[src/rtl/image_repack_pkg.sv]
// Shared types and constants for the image_repack width converter.
package image_repack_pkg;

  localparam int unsigned CFG_DWIDTH_DEF = 32;
  localparam int unsigned CFG_AWIDTH_DEF = 5;
  localparam int unsigned DEPTH_NB_DEF   = 16;
  localparam int unsigned GROUP_NB_DEF   = 4;
  localparam int unsigned IMG_WIDTH_DEF  = 16;

  // Config address of the repack frame-length register.
  localparam int unsigned CFG_REPACK = 7;

  // Frame length / word counter width; taken from cfg_data[15:0].
  localparam int unsigned LEN_W = 16;
  typedef logic [LEN_W-1:0] frame_len_t;

  // Occupancy of the single-word holding register.
  typedef enum logic {
    SLOT_EMPTY = 1'b0,
    SLOT_FULL  = 1'b1
  } slot_e;

  // Index width that stays legal when only one item exists.
  function automatic int unsigned idx_width(input int unsigned n);
    return (n > 1) ? $clog2(n) : 1;
  endfunction

endpackage

[src/rtl/image_repack_if.sv]
// Config, result-stream and image-stream signals of image_repack.
// slave = the repacker's view, master = the surrounding layer logic.
interface image_repack_if
  import image_repack_pkg::*;
#(
  parameter int unsigned CFG_DWIDTH = CFG_DWIDTH_DEF,
  parameter int unsigned CFG_AWIDTH = CFG_AWIDTH_DEF,
  parameter int unsigned DEPTH_NB   = DEPTH_NB_DEF,
  parameter int unsigned GROUP_NB   = GROUP_NB_DEF,
  parameter int unsigned IMG_WIDTH  = IMG_WIDTH_DEF
);

  logic [CFG_DWIDTH-1:0]         cfg_data;
  logic [CFG_AWIDTH-1:0]         cfg_addr;
  logic                          cfg_valid;
  logic [IMG_WIDTH*DEPTH_NB-1:0] result_bus;
  logic                          result_val;
  logic                          result_rdy;
  logic [GROUP_NB*IMG_WIDTH-1:0] image_bus;
  logic                          image_last;
  logic                          image_val;
  logic                          image_rdy;

  modport master (
    output cfg_data, cfg_addr, cfg_valid, result_bus, result_val, image_rdy,
    input  result_rdy, image_bus, image_last, image_val
  );

  modport slave (
    input  cfg_data, cfg_addr, cfg_valid, result_bus, result_val, image_rdy,
    output result_rdy, image_bus, image_last, image_val
  );

endinterface

[src/rtl/image_repack_frame.sv]
// Frame length register, completed-word counter and last-word compare.
// Only instantiated when IMAGE_REPACK_LAST_EN is defined.
module image_repack_frame
  import image_repack_pkg::*;
#(
  parameter int unsigned CFG_DWIDTH = CFG_DWIDTH_DEF,
  parameter int unsigned CFG_AWIDTH = CFG_AWIDTH_DEF
) (
  input  logic                  clk,
  input  logic                  rst,
  input  logic [CFG_DWIDTH-1:0] cfg_data_i,
  input  logic [CFG_AWIDTH-1:0] cfg_addr_i,
  input  logic                  cfg_valid_i,
  input  logic                  last_beat_i,
  input  logic                  word_done_i,
  output logic                  last_o
);

  frame_len_t len_q, len_d;
  frame_len_t cnt_q, cnt_d;
  frame_len_t len_eff;
  logic       at_end;

  logic [CFG_DWIDTH-LEN_W-1:0] unused_cfg_hi;
  assign unused_cfg_hi = cfg_data_i[CFG_DWIDTH-1:LEN_W];

  // Length and counter registers
  always_ff @(posedge clk or negedge rst) begin
    if (!rst) begin
      len_q <= frame_len_t'(1);
      cnt_q <= '0;
    end else begin
      len_q <= len_d;
      cnt_q <= cnt_d;
    end
  end

  // Compare against the live length so a shrink ends the frame on the current word
  always_comb begin
    len_eff = (len_q == '0) ? frame_len_t'(1) : len_q;
    at_end  = (cnt_q >= (len_eff - frame_len_t'(1)));
    last_o  = last_beat_i && at_end;
    len_d   = len_q;
    cnt_d   = cnt_q;
    if (cfg_valid_i && (cfg_addr_i == CFG_AWIDTH'(CFG_REPACK))) begin
      len_d = cfg_data_i[LEN_W-1:0];
    end
    if (word_done_i) begin
      cnt_d = at_end ? '0 : cnt_q + frame_len_t'(1);
    end
  end

endmodule

[src/rtl/image_repack.sv]
// Splits each DEPTH_NB-pixel result word into GROUP_NB-pixel image beats,
// lowest lanes first, and flags the final beat of each frame.
// Optional: IMAGE_REPACK_LAST_EN builds the frame counter; otherwise image_last is 0.
module image_repack
  import image_repack_pkg::*;
#(
  parameter int unsigned CFG_DWIDTH = CFG_DWIDTH_DEF,
  parameter int unsigned CFG_AWIDTH = CFG_AWIDTH_DEF,
  parameter int unsigned DEPTH_NB   = DEPTH_NB_DEF,
  parameter int unsigned GROUP_NB   = GROUP_NB_DEF,
  parameter int unsigned IMG_WIDTH  = IMG_WIDTH_DEF
) (
  input  logic         clk,
  input  logic         rst,
  image_repack_if.slave bus
);

  localparam int unsigned BEATS   = DEPTH_NB / GROUP_NB;
  localparam int unsigned BEAT_W  = idx_width(BEATS);
  localparam int unsigned SLICE_W = GROUP_NB * IMG_WIDTH;
  localparam int unsigned WORD_W  = DEPTH_NB * IMG_WIDTH;
  localparam logic [BEAT_W-1:0] LAST_BEAT = BEAT_W'(BEATS - 1);

  slot_e               slot_q, slot_d;
  logic [WORD_W-1:0]   word_q, word_d;
  logic [BEAT_W-1:0]   beat_q, beat_d;
  logic                on_last_beat;
  logic                frame_last_beat;
  logic                beat_xfer;
  logic                word_done;
  logic                word_accept;
  logic                result_rdy;
  logic                image_val;
  logic                image_last;
  logic [SLICE_W-1:0]  image_bus;

  // Occupancy, word and beat registers
  always_ff @(posedge clk or negedge rst) begin
    if (!rst) begin
      slot_q <= SLOT_EMPTY;
      word_q <= '0;
      beat_q <= '0;
    end else begin
      slot_q <= slot_d;
      word_q <= word_d;
      beat_q <= beat_d;
    end
  end

  // Next state: a word accepted on the last beat's transfer replaces it without a bubble
  always_comb begin
    slot_d = slot_q;
    word_d = word_q;
    beat_d = beat_q;
    if (word_accept) begin
      slot_d = SLOT_FULL;
      word_d = bus.result_bus;
      beat_d = '0;
    end else if (word_done) begin
      slot_d = SLOT_EMPTY;
      beat_d = '0;
    end else if (beat_xfer) begin
      beat_d = beat_q + BEAT_W'(1);
    end
  end

  // Handshake outputs and lane select
  always_comb begin
    on_last_beat    = (beat_q == LAST_BEAT);
    image_val       = (slot_q == SLOT_FULL);
    frame_last_beat = image_val && on_last_beat;
    beat_xfer       = image_val && bus.image_rdy;
    word_done       = beat_xfer && on_last_beat;
    result_rdy      = rst && (!image_val || (on_last_beat && bus.image_rdy));
    word_accept     = bus.result_val && result_rdy;
    image_bus       = '0;
    for (int unsigned k = 0; k < BEATS; k++) begin
      if (beat_q == BEAT_W'(k)) begin
        image_bus = word_q[k*SLICE_W +: SLICE_W];
      end
    end
  end

`ifdef IMAGE_REPACK_LAST_EN
  image_repack_frame #(
    .CFG_DWIDTH (CFG_DWIDTH),
    .CFG_AWIDTH (CFG_AWIDTH)
  ) u_frame (
    .clk         (clk),
    .rst         (rst),
    .cfg_data_i  (bus.cfg_data),
    .cfg_addr_i  (bus.cfg_addr),
    .cfg_valid_i (bus.cfg_valid),
    .last_beat_i (frame_last_beat),
    .word_done_i (word_done),
    .last_o      (image_last)
  );
`else
  logic [CFG_DWIDTH-1:0] unused_cfg_data;
  logic                  unused_cfg_ctl;
  logic                  unused_last_beat;
  assign unused_cfg_data  = bus.cfg_data;
  assign unused_cfg_ctl   = bus.cfg_valid & (bus.cfg_addr == CFG_AWIDTH'(CFG_REPACK));
  assign unused_last_beat = frame_last_beat;
  assign image_last       = 1'b0;
`endif

  assign bus.result_rdy = result_rdy;
  assign bus.image_val  = image_val;
  assign bus.image_bus  = image_bus;
  assign bus.image_last = image_last;

endmodule

[src/flat_wrapper.sv]
// flat-port wrapper written by rule: the top's interface ports become plain ports
module image_repack_flat import image_repack_pkg::*;
#(
  parameter int unsigned CFG_DWIDTH = CFG_DWIDTH_DEF,
  parameter int unsigned CFG_AWIDTH = CFG_AWIDTH_DEF,
  parameter int unsigned DEPTH_NB   = DEPTH_NB_DEF,
  parameter int unsigned GROUP_NB   = GROUP_NB_DEF,
  parameter int unsigned IMG_WIDTH  = IMG_WIDTH_DEF
)
  (clk, rst, bus_cfg_data, bus_cfg_addr, bus_cfg_valid, bus_result_bus, bus_result_val, bus_image_rdy, bus_result_rdy, bus_image_bus, bus_image_last, bus_image_val);
  image_repack_if #(.CFG_DWIDTH(CFG_DWIDTH), .CFG_AWIDTH(CFG_AWIDTH), .DEPTH_NB(DEPTH_NB), .GROUP_NB(GROUP_NB), .IMG_WIDTH(IMG_WIDTH)) bus_i ();
  input  logic clk;
  input  logic rst;
  input wire logic [$bits(bus_i.cfg_data)-1:0] bus_cfg_data;
  input wire logic [$bits(bus_i.cfg_addr)-1:0] bus_cfg_addr;
  input wire logic [$bits(bus_i.cfg_valid)-1:0] bus_cfg_valid;
  input wire logic [$bits(bus_i.result_bus)-1:0] bus_result_bus;
  input wire logic [$bits(bus_i.result_val)-1:0] bus_result_val;
  input wire logic [$bits(bus_i.image_rdy)-1:0] bus_image_rdy;
  output wire logic [$bits(bus_i.result_rdy)-1:0] bus_result_rdy;
  output wire logic [$bits(bus_i.image_bus)-1:0] bus_image_bus;
  output wire logic [$bits(bus_i.image_last)-1:0] bus_image_last;
  output wire logic [$bits(bus_i.image_val)-1:0] bus_image_val;
  assign bus_i.cfg_data = bus_cfg_data;
  assign bus_i.cfg_addr = bus_cfg_addr;
  assign bus_i.cfg_valid = bus_cfg_valid;
  assign bus_i.result_bus = bus_result_bus;
  assign bus_i.result_val = bus_result_val;
  assign bus_i.image_rdy = bus_image_rdy;
  assign bus_result_rdy = bus_i.result_rdy;
  assign bus_image_bus = bus_i.image_bus;
  assign bus_image_last = bus_i.image_last;
  assign bus_image_val = bus_i.image_val;
  image_repack #(.CFG_DWIDTH(CFG_DWIDTH), .CFG_AWIDTH(CFG_AWIDTH), .DEPTH_NB(DEPTH_NB), .GROUP_NB(GROUP_NB), .IMG_WIDTH(IMG_WIDTH)) u_core (.clk(clk), .rst(rst), .bus(bus_i));
endmodule
[config.mk]
export PLATFORM = ihp-sg13g2
export DESIGN_NAME = image_repack_flat
export DESIGN_NICKNAME = d
export VERILOG_FILES = /design/src/rtl/image_repack_pkg.sv /design/src/rtl/image_repack_if.sv /design/src/rtl/image_repack_frame.sv /design/src/rtl/image_repack.sv /design/src/flat_wrapper.sv
export SDC_FILE = /design/constraint.sdc
export NUM_CORES = 1
export LEC_CHECK = 0
export BUFFER_PORTS_ARGS = -buffer_cell sg13g2_buf_2
export CORE_UTILIZATION = 57
export CTS_CLUSTER_DIAMETER = 80
export DETAILED_ROUTE_END_ITERATION = 7
export PLACE_DENSITY = 0.88
export REMOVE_ABC_BUFFERS = 1
export SLEW_MARGIN = 15
export SYNTH_ARGS = -nofsm -noshare
export SYNTH_HDL_FRONTEND = slang
export SYNTH_HIERARCHICAL = 1
export SYNTH_SLANG_ARGS = --single-unit
[constraint.sdc]
create_clock -name clk -period 1.85 [get_ports clk]
set_clock_uncertainty 0.05 [all_clocks]
set_input_delay 0.37 -clock clk [delete_from_list [all_inputs] [get_ports clk]]
set_output_delay 0.37 -clock clk [all_outputs]
set_load 0.01 [all_outputs]
; Word-level counts from Yosys, hierarchy flattened
; Cells that the tools add are included.
[totals]
register_bits = 259
latch_bits = 0
mem_bits_rw = 0
romBits = 0
output_inout_bits = 67
word_cells = 26
mem_count = 0
[classes]
addsub = 1
mul = 0
n_div = 0
magnitude_cmp = 0
n_eq_ne = 3
shift = 0
n_mux = 9
bitwise_logic = 0
reduce_logical = 10
[op_table]
columns = op, n
row1 = 64-bit two-way mux, 4
row2 = 2-bit two-way mux, 3
row3 = 1-bit logical AND, 5
row4 = 2-bit == test (second input constant), 2
row5 = 3-bit nonzero test, 1
row6 = 2-bit by 1-bit adder with 2-bit output (second input constant), 1
row7 = 2-bit by 1-bit == test with 1-bit output (second input constant), 1
row8 = 2-bit logical NOT, 1
row9 = 1-bit two-way mux, 2
row10 = 2-bit nonzero test, 1
row11 = 1-bit logical NOT, 1
row12 = 1-bit logical OR, 1

; Depth between registers and ports, before layout
; Gate-level depths: netlist of run 1.
[logic_depth]
word_depth = 6
mapped_depth = 7
mapped_depth_nobuf = 3

; Worst setup path before layout of run 1
; Ideal clock, no wire load.
[synth_timing]
path_kind = flip-flop to output port
from = register u_core.beat_q[0]
to = output port bus_image_bus[23]
arrival_ns = 0.824
required_ns = 1.430
slack_ns = 0.606
stages_incl_launch_ff = 5
path_cell_list = dfrbpq_1 -> buf_8 -> buf_4 -> buf_4 -> mux4_1
[synth_between]
elab_chain_cells = 5
[synth_rtl]
columns = item, line
row1 = from (decl), image_repack.sv:26  ; logic [BEAT_W-1:0] beat_q, beat_d;
row2 = from (signal assigned), image_repack.sv:46  ; beat_q <= beat_d;
row3 = 2-bit logical NOT, image_repack.sv:78  ; if (beat_q == BEAT_W'(k)) begin
row4 = 64-bit two-way mux (3 in series), image_repack.sv:78
row5 = 64-bit two-way mux (*), image_repack.sv:78
row6 = to (decl), flat_wrapper.sv:21  ; output wire logic [$bits(bus_i.image_bus)-1:0] bus_image_bus;
; Mark *: on every way between the ends. The rest lies on a longest branch, timed or not.

; Worst setup path after layout of run 1
[layout_timing]
from = register u_core.beat_q[0]
to = output port bus_image_bus[35]
; Same word-level chain as after synthesis.

==> results.ini, run 1 <==
[run_status]
result_of_the_run = finished, final reports clean

[worst_setup_path]
worst_ep_arrival_time_ps = 1320
reg2reg_setup_slack_ps = 360
critical-path-top-delay-family = buffers and inverters
cp.required_ps = 1430
cpMaxStageDelayCell = mux4_1
worstRegToRegCells = 7
crit_path_start_kind = flop
worst-path-buf-inv = 3
critPathMaxStageDelay_ps = 320
r2r-start = u_core/beat_q[1]$_DFFE_PN0P_
critPathKind = flop to primary output
crit-reg2reg-capture = u_core/word_q[126]$_DFFE_PN0P_
cp_cell_sequence = buf_4 -> buf_1 -> mux4_1 -> buf_2
timing.critical_path.to_type = primary output
maximum_fanout_along_the_worst_path = 8

[worst_hold_path]
hold-path-endpoint = u_core/word_q[224]$_DFFE_PN0P_
hp-start = bus_result_bus[224]
hold_depth = 2
hold_class = primary input to flop

[power]
relative_contribution_of_the_clock_network_to_total_power_pct = 21.5
power_report.internal_total_mw = 19.18
ir_worst_vdd_uv = 14640
power.switching_fraction_pct = 21.18
p_leak_nw = 914.8
pwr-share-comb_pct = 27.4
switchingPower_mw = 5.154
fin_total_pwr_mw = 24.33
cellPowerDensity_nw_per_um2 = 936.9
sequentialPowerShare_pct = 51.1

[clock_tree]
worstSkewPairLatency_ps = 290
postCtsHoldBufs = 0
cts_root_buffer = buf_8
ctsHtreeMaxLevel = 3
worst_setup_hold_path_clk_slew_ps = 30
clock_tree.buffer_depth = 3
num_cts_buffers = 42
cts_tree = done
clkSinkCount = 259

[detailed_routing]
routedWlPerCell_um = 39.21
drt_iter0_drc = 357
route.detailed.vias_per_inst = 6.431
detail_route.first_pass.iterations = 4
detail_route.wirelength_um = 42540
detailroute.wirelength.metal3_um = 18230
route.detailed.drc = 0
detailroute.wirelength.metal4_um = 273
metal2Wirelength_um = 24040
dr.max_layer_used = Metal4
vias = 6978
detail_route_antenna_nets = 0

[global_route]
grt_overflow = 0
all_layer_gr_usage_pct = 10.55
global_route_wire_length_before_repair_um = 62720
first_global_vias = 7866
grt_start_max_net_pins = 9
grt_antenna_before_repair = 0

[sta]
hold-worst-slack_ps = 207.6
worst-slew-pin-transition_ps = 278.3
fin_tns_setup_ps = 0
finalSetupViolations = 0
final.period_utilization_pct = 94.28
timing.final.ws_setup_ps = 105.8
hold_violations_final = 0
relSlewSlack_pct = 88.90
max_freq_mhz = 573.3
fanout_violations = 0
grt_setup_unrepaired = false
min_period_ps = 1744
slew_viol_final = 0

[layout]
mostFrequentLayoutCells = buf_2 (356), dfrbpq_1 (259), mux2_1 (256)
n_antenna_cell = 0
layout_commonest_cell = buf_2
ff_latch_area_um2 = 12690
final_core_utilization_pct = 71.39
fin_nets = 1377
area_growth_syn_to_layout_pct = 22.05
total_area_of_multi_input_combinational_cells_um2 = 7198
drive_above_1_share_pct = 38.53
layout.filler_cells = 1315

[die]
core_region_area_um2 = 36380
initial_core_util_pct = 58.49
chipWidth_um = 228.2
die_area_um2 = 52080
core.rowCount = 50
ioPinCount = 365
die_height_um = 228.2
tapcell.inserted = 0

[place]
finalWeightedCongestion = 0.6050
detailed_place_hpwl_um = 33010
dp_slack_ps = 236.1
port_buffers = 325

[synth]
yosys_register_bits = 259
ys_warnings = 4
synth_cell_types = 15
synth.cell_area_um2 = 21280
synth-seq-area-share_pct = 59.63
postSynthAreaPerCell_um2 = 33.35
synth_cells = 638

[flow_run]
max-cap-violations = 0

## metal layers
metal | vias up | global-route usage (%)
Metal1 | 3570 | -
Metal2 | 3367 | 27.07
Metal3 | 41 | 16.10
Metal4 | 0 | 0.1512
Metal5 | - | 0
## final cells by class
class	instances	area share, %
Multi-Input combinational cell	332	27.72
Clock buffer	50	7.979
Sequential cell	259	48.86
Tie cell	1	0.02795
Timing Repair Buffer	443	15.42
## power groups by stage
stage	clock, mW	sequential [mW]	combinational, mW
6_report	5.22	12.4	6.67
5_1_grt	5.44	12.6	7.08
4_1_cts	5.25	12.4	6.73
3_5_place_dp	0	12.4	6.61
3_3_place_gp	0	12.3	6.52
2_1_floorplan	0	12.4	5.69
## worst reg2reg max path, delay by kind of cell (launching register included)
family                 cells  stage delay (ps)
buffers and inverters      4              490
flip-flops                 1              280
multiplexers               1              210
AND/OR/NAND/NOR            1              180
AO/OA/AOI/OAI              1              140
## synth_stat cells
cell,instances,area (µm²)
xor2_1,2,29.03
buf_16,23,1043
tielo,1,7.258
buf_1,3,21.77
mux4_1,64,2439
mux2_1,256,4645
buf_4,4,58.06
buf_2,8,72.58
buf_8,8,188.7
and2_1,1,9.072
a21oi_2,1,14.52
dfrbpq_1,259,12690
nand2_1,4,29.03
nor2_1,2,14.52
nand3_1,2,18.14
## stage by stage
| step | std cells | cell area [µm²] |
|---|---|---|
| 2_1_floorplan | 592 | 19890 |
| 3_3_place_gp | 1034 | 23880 |
| 3_5_place_dp | 1035 | 23880 |
| 4_1_cts | 1085 | 25960 |
| 5_1_grt | 1085 | 25970 |
| 6_report | 1085 | 25970 |
## flip-flops by register name (all words and copies together), names as in the netlist
| register | count |
|---|---|
| u_core/word_q | 256 |
| u_core/beat_q | 2 |
| u_core/bus.image_val | 1 |
## what timing repair did
action,4_1_cts,5_1_grt
endpoints found under the setup margin,0,5
setup buffers,0,0
gates resized for setup,0,3
## logic make-up (layout without fill, tap and decap cells)
logic type	count (synthesis)	count (layout)	synth area share, %
AOI/OAI and AO/OA	1	1	0.06822
xor gates and xnor gates	2	2	0.1364
buffers and inverters	46	493	6.506
DFF	259	259	59.63
muxes	320	320	33.29
other	1	1	0.03411
and+or+nand+nor	9	9	0.3326
## worst max path at each step
stage | slack (ps) | depth (start not counted) | end | from
floorplan | -5010 | 3 | u_core/word_q[0]$_DFFE_PN0P_ | u_core/beat_q[0]$_DFFE_PN0P_
global placement | 300 | 7 | u_core/word_q[98]$_DFFE_PN0P_ | rst
detailed placement | 240 | 8 | u_core/word_q[126]$_DFFE_PN0P_ | rst
CTS | 20 | 4 | bus_image_bus[15] | u_core/beat_q[0]$_DFFE_PN0P_
global route | 3 | 4 | bus_image_bus[32] | u_core/beat_q[0]$_DFFE_PN0P_
finish | 110 | 4 | bus_image_bus[35] | u_core/beat_q[0]$_DFFE_PN0P_
Power figures use the tool's default switching activity.
==> inputs of run 2 (changes only) <==
- CORE_UTILIZATION: 57 -> 55
- PLACE_DENSITY: 0.88 -> 0.85
- clock period: 1.85 -> 2.21 ns (I/O delays scaled with it)
==> run 2 against run 1 <==
  * Core utilization fell by 3.0 points
  * Wire length shrank 3.5%
  * Via count decreased by 2.0%
  * Sequential cell count did not move
  * Critical path depth did not move
  * Sequential power down 16%
  * Clock power decreased by 16%
  * Combinational power is 17% lower
  * Sequential share of layout area grew 0.18 points
  * Critical path type unchanged
  * Largest cell class unchanged
==> results.ini, run 2 (synthesis results as in run 1) <==
[layout]
n_antenna_cell = 0
area_growth_syn_to_layout_pct = 21.61
largest_register_ff_count = 256
drive_above_1_share_pct = 37.07
fin_nets = 1371
layoutNonFillerInstCount = 1079
layout_commonest_cell = buf_2
mostFrequentLayoutCells = buf_2 (338), dfrbpq_1 (259), mux2_1 (256)
layout.filler_cells = 1520
max_flop_register = u_core/word_q

[worst_setup_path]
crit-reg2reg-capture = u_core/word_q[80]$_DFFE_PN0P_
worst_ep_arrival_time_ps = 1440
r2r-start = u_core/beat_q[1]$_DFFE_PN0P_
cp.required_ps = 1720
maximum_fanout_along_the_worst_path = 8
crit_path_start_kind = flop
timing.critical_path.to = bus_image_bus[59]
critPathKind = flop to primary output
reg2reg_setup_slack_ps = 580
worstRegToRegCells = 6
crit_start = u_core/beat_q[1]$_DFFE_PN0P_
timing.critical_path.to_type = primary output

[sta]
max_freq_mhz = 517.3
hold_violations_final = 0
slew_viol_final = 0
relSlewSlack_pct = 86.65
finalSetupViolations = 0
final.period_utilization_pct = 87.47
min_period_ps = 1933
timing.final.ws_setup_ps = 276.9
worst-slew-pin-transition_ps = 334.7
fanout_violations = 0
grt_setup_unrepaired = false

[global_route]
grt_overflow = 0
all_layer_gr_usage_pct = 9.972
first_global_vias = 7867
grt_start_max_net_pins = 9
grt_antenna_before_repair = 0
global_route_wire_length_before_repair_um = 61470

[clock_tree]
ctsHtreeMaxLevel = 3
clkSinkCount = 259
worstSkewPairLatency_ps = 300
clock_tree.buffer_depth = 3
post_cts.resized_instances = 0
worst_setup_hold_path_clk_slew_ps = 20
num_cts_buffers = 42
postCtsHoldBufs = 0
cts_root_buffer = buf_8
cts_tree = done
cts_setup_buffers = 0

[detailed_routing]
route.detailed.vias_per_inst = 6.336
detailroute.wirelength.metal4_um = 569
route.detailed.drc = 0
detail_route.wirelength_um = 41070
detail_route_antenna_nets = 0
detail_route.first_pass.iterations = 4
vias = 6837
detailroute.wirelength.metal3_um = 17800
metal2Wirelength_um = 22700
routedWlPerCell_um = 38.06
drt_iter0_drc = 316

[place]
port_buffers = 325
finalWeightedCongestion = 0.5955
detailed_place_hpwl_um = 32430
dpl.cell_count = 1029
dp_slack_ps = 267.0

[power]
p_leak_nw = 992.4
cellPowerDensity_nw_per_um2 = 782.0
ir_worst_vdd_uv = 8744

[run_status]
result_of_the_run = finished, final reports clean

[worst_hold_path]
hold_class = flop to flop

[die]
tapcell.inserted = 0
core_region_area_um2 = 37850
die_area_um2 = 53680
ioPinCount = 365
chipWidth_um = 231.7
core.rowCount = 51
die_height_um = 231.7
initial_core_util_pct = 56.22

[flow_run]
max-cap-violations = 0

-- run 2: metal layers --
layer,vias to the layer above,global-route usage (%),share of wire [%]
Metal1,3564,-,-
Metal3,71,15.32,43
Metal4,2,0,1.4
Metal5,-,0,0.0097
Metal2,3200,25.68,55
-- run 2: how the worst min path moves through the flow --
stage,from,endpoint,slack [ps],cells past startpoint
after floorplan,u_core/word_q[100]$_DFFE_PN0P_,u_core/word_q[100]$_DFFE_PN0P_,250,1
final,u_core/word_q[152]$_DFFE_PN0P_,u_core/word_q[152]$_DFFE_PN0P_,260,1
after global routing,bus_result_bus[86],u_core/word_q[86]$_DFFE_PN0P_,250,2
after detailed placement,u_core/word_q[148]$_DFFE_PN0P_,u_core/word_q[148]$_DFFE_PN0P_,260,1
after CTS,bus_result_bus[86],u_core/word_q[86]$_DFFE_PN0P_,250,2
after global placement,u_core/word_q[68]$_DFFE_PN0P_,u_core/word_q[68]$_DFFE_PN0P_,260,1
-- run 2: worst max-delay path: stages, from the launching register on --
cell and delay (ps):
dfrbpq_1 230, buf_2 180, buf_1 320, mux4_1 310
buf_2 90
-- run 2: metrics by stage --
step	TNS [ps]	area [µm²]	hold slack, ps	power, mW	utilization (%)
3_5_place_dp	0	23800	259.2	15.92	62.89
2_1_floorplan	-1231420	19890	250.2	15.14	-
5_1_grt	0	25880	246.4	20.98	68.37
4_1_cts	0	25880	252.9	20.35	68.37
6_report	0	25880	264.2	20.23	68.37
3_3_place_gp	0	23790	257.9	15.75	62.86
-- run 2: layout make-up --
cell class	count	area [µm²]	share of cell area, %
Clock buffer	50	2072	8.008
Tie cell	1	7.258	0.02805
Sequential cell	259	12690	49.04
Multi-Input combinational cell	332	7198	27.82
Timing Repair Buffer	437	3910	15.11
-- run 2: power by group --
part / switching [mW] / total (mW) / internal (mW)
registers: 0.815 / 10.4 / 9.55
logic: 2.03 / 5.51 / 3.48
clock network: 1.38 / 4.36 / 2.98
total: 4.22 / 20.2 / 16.0
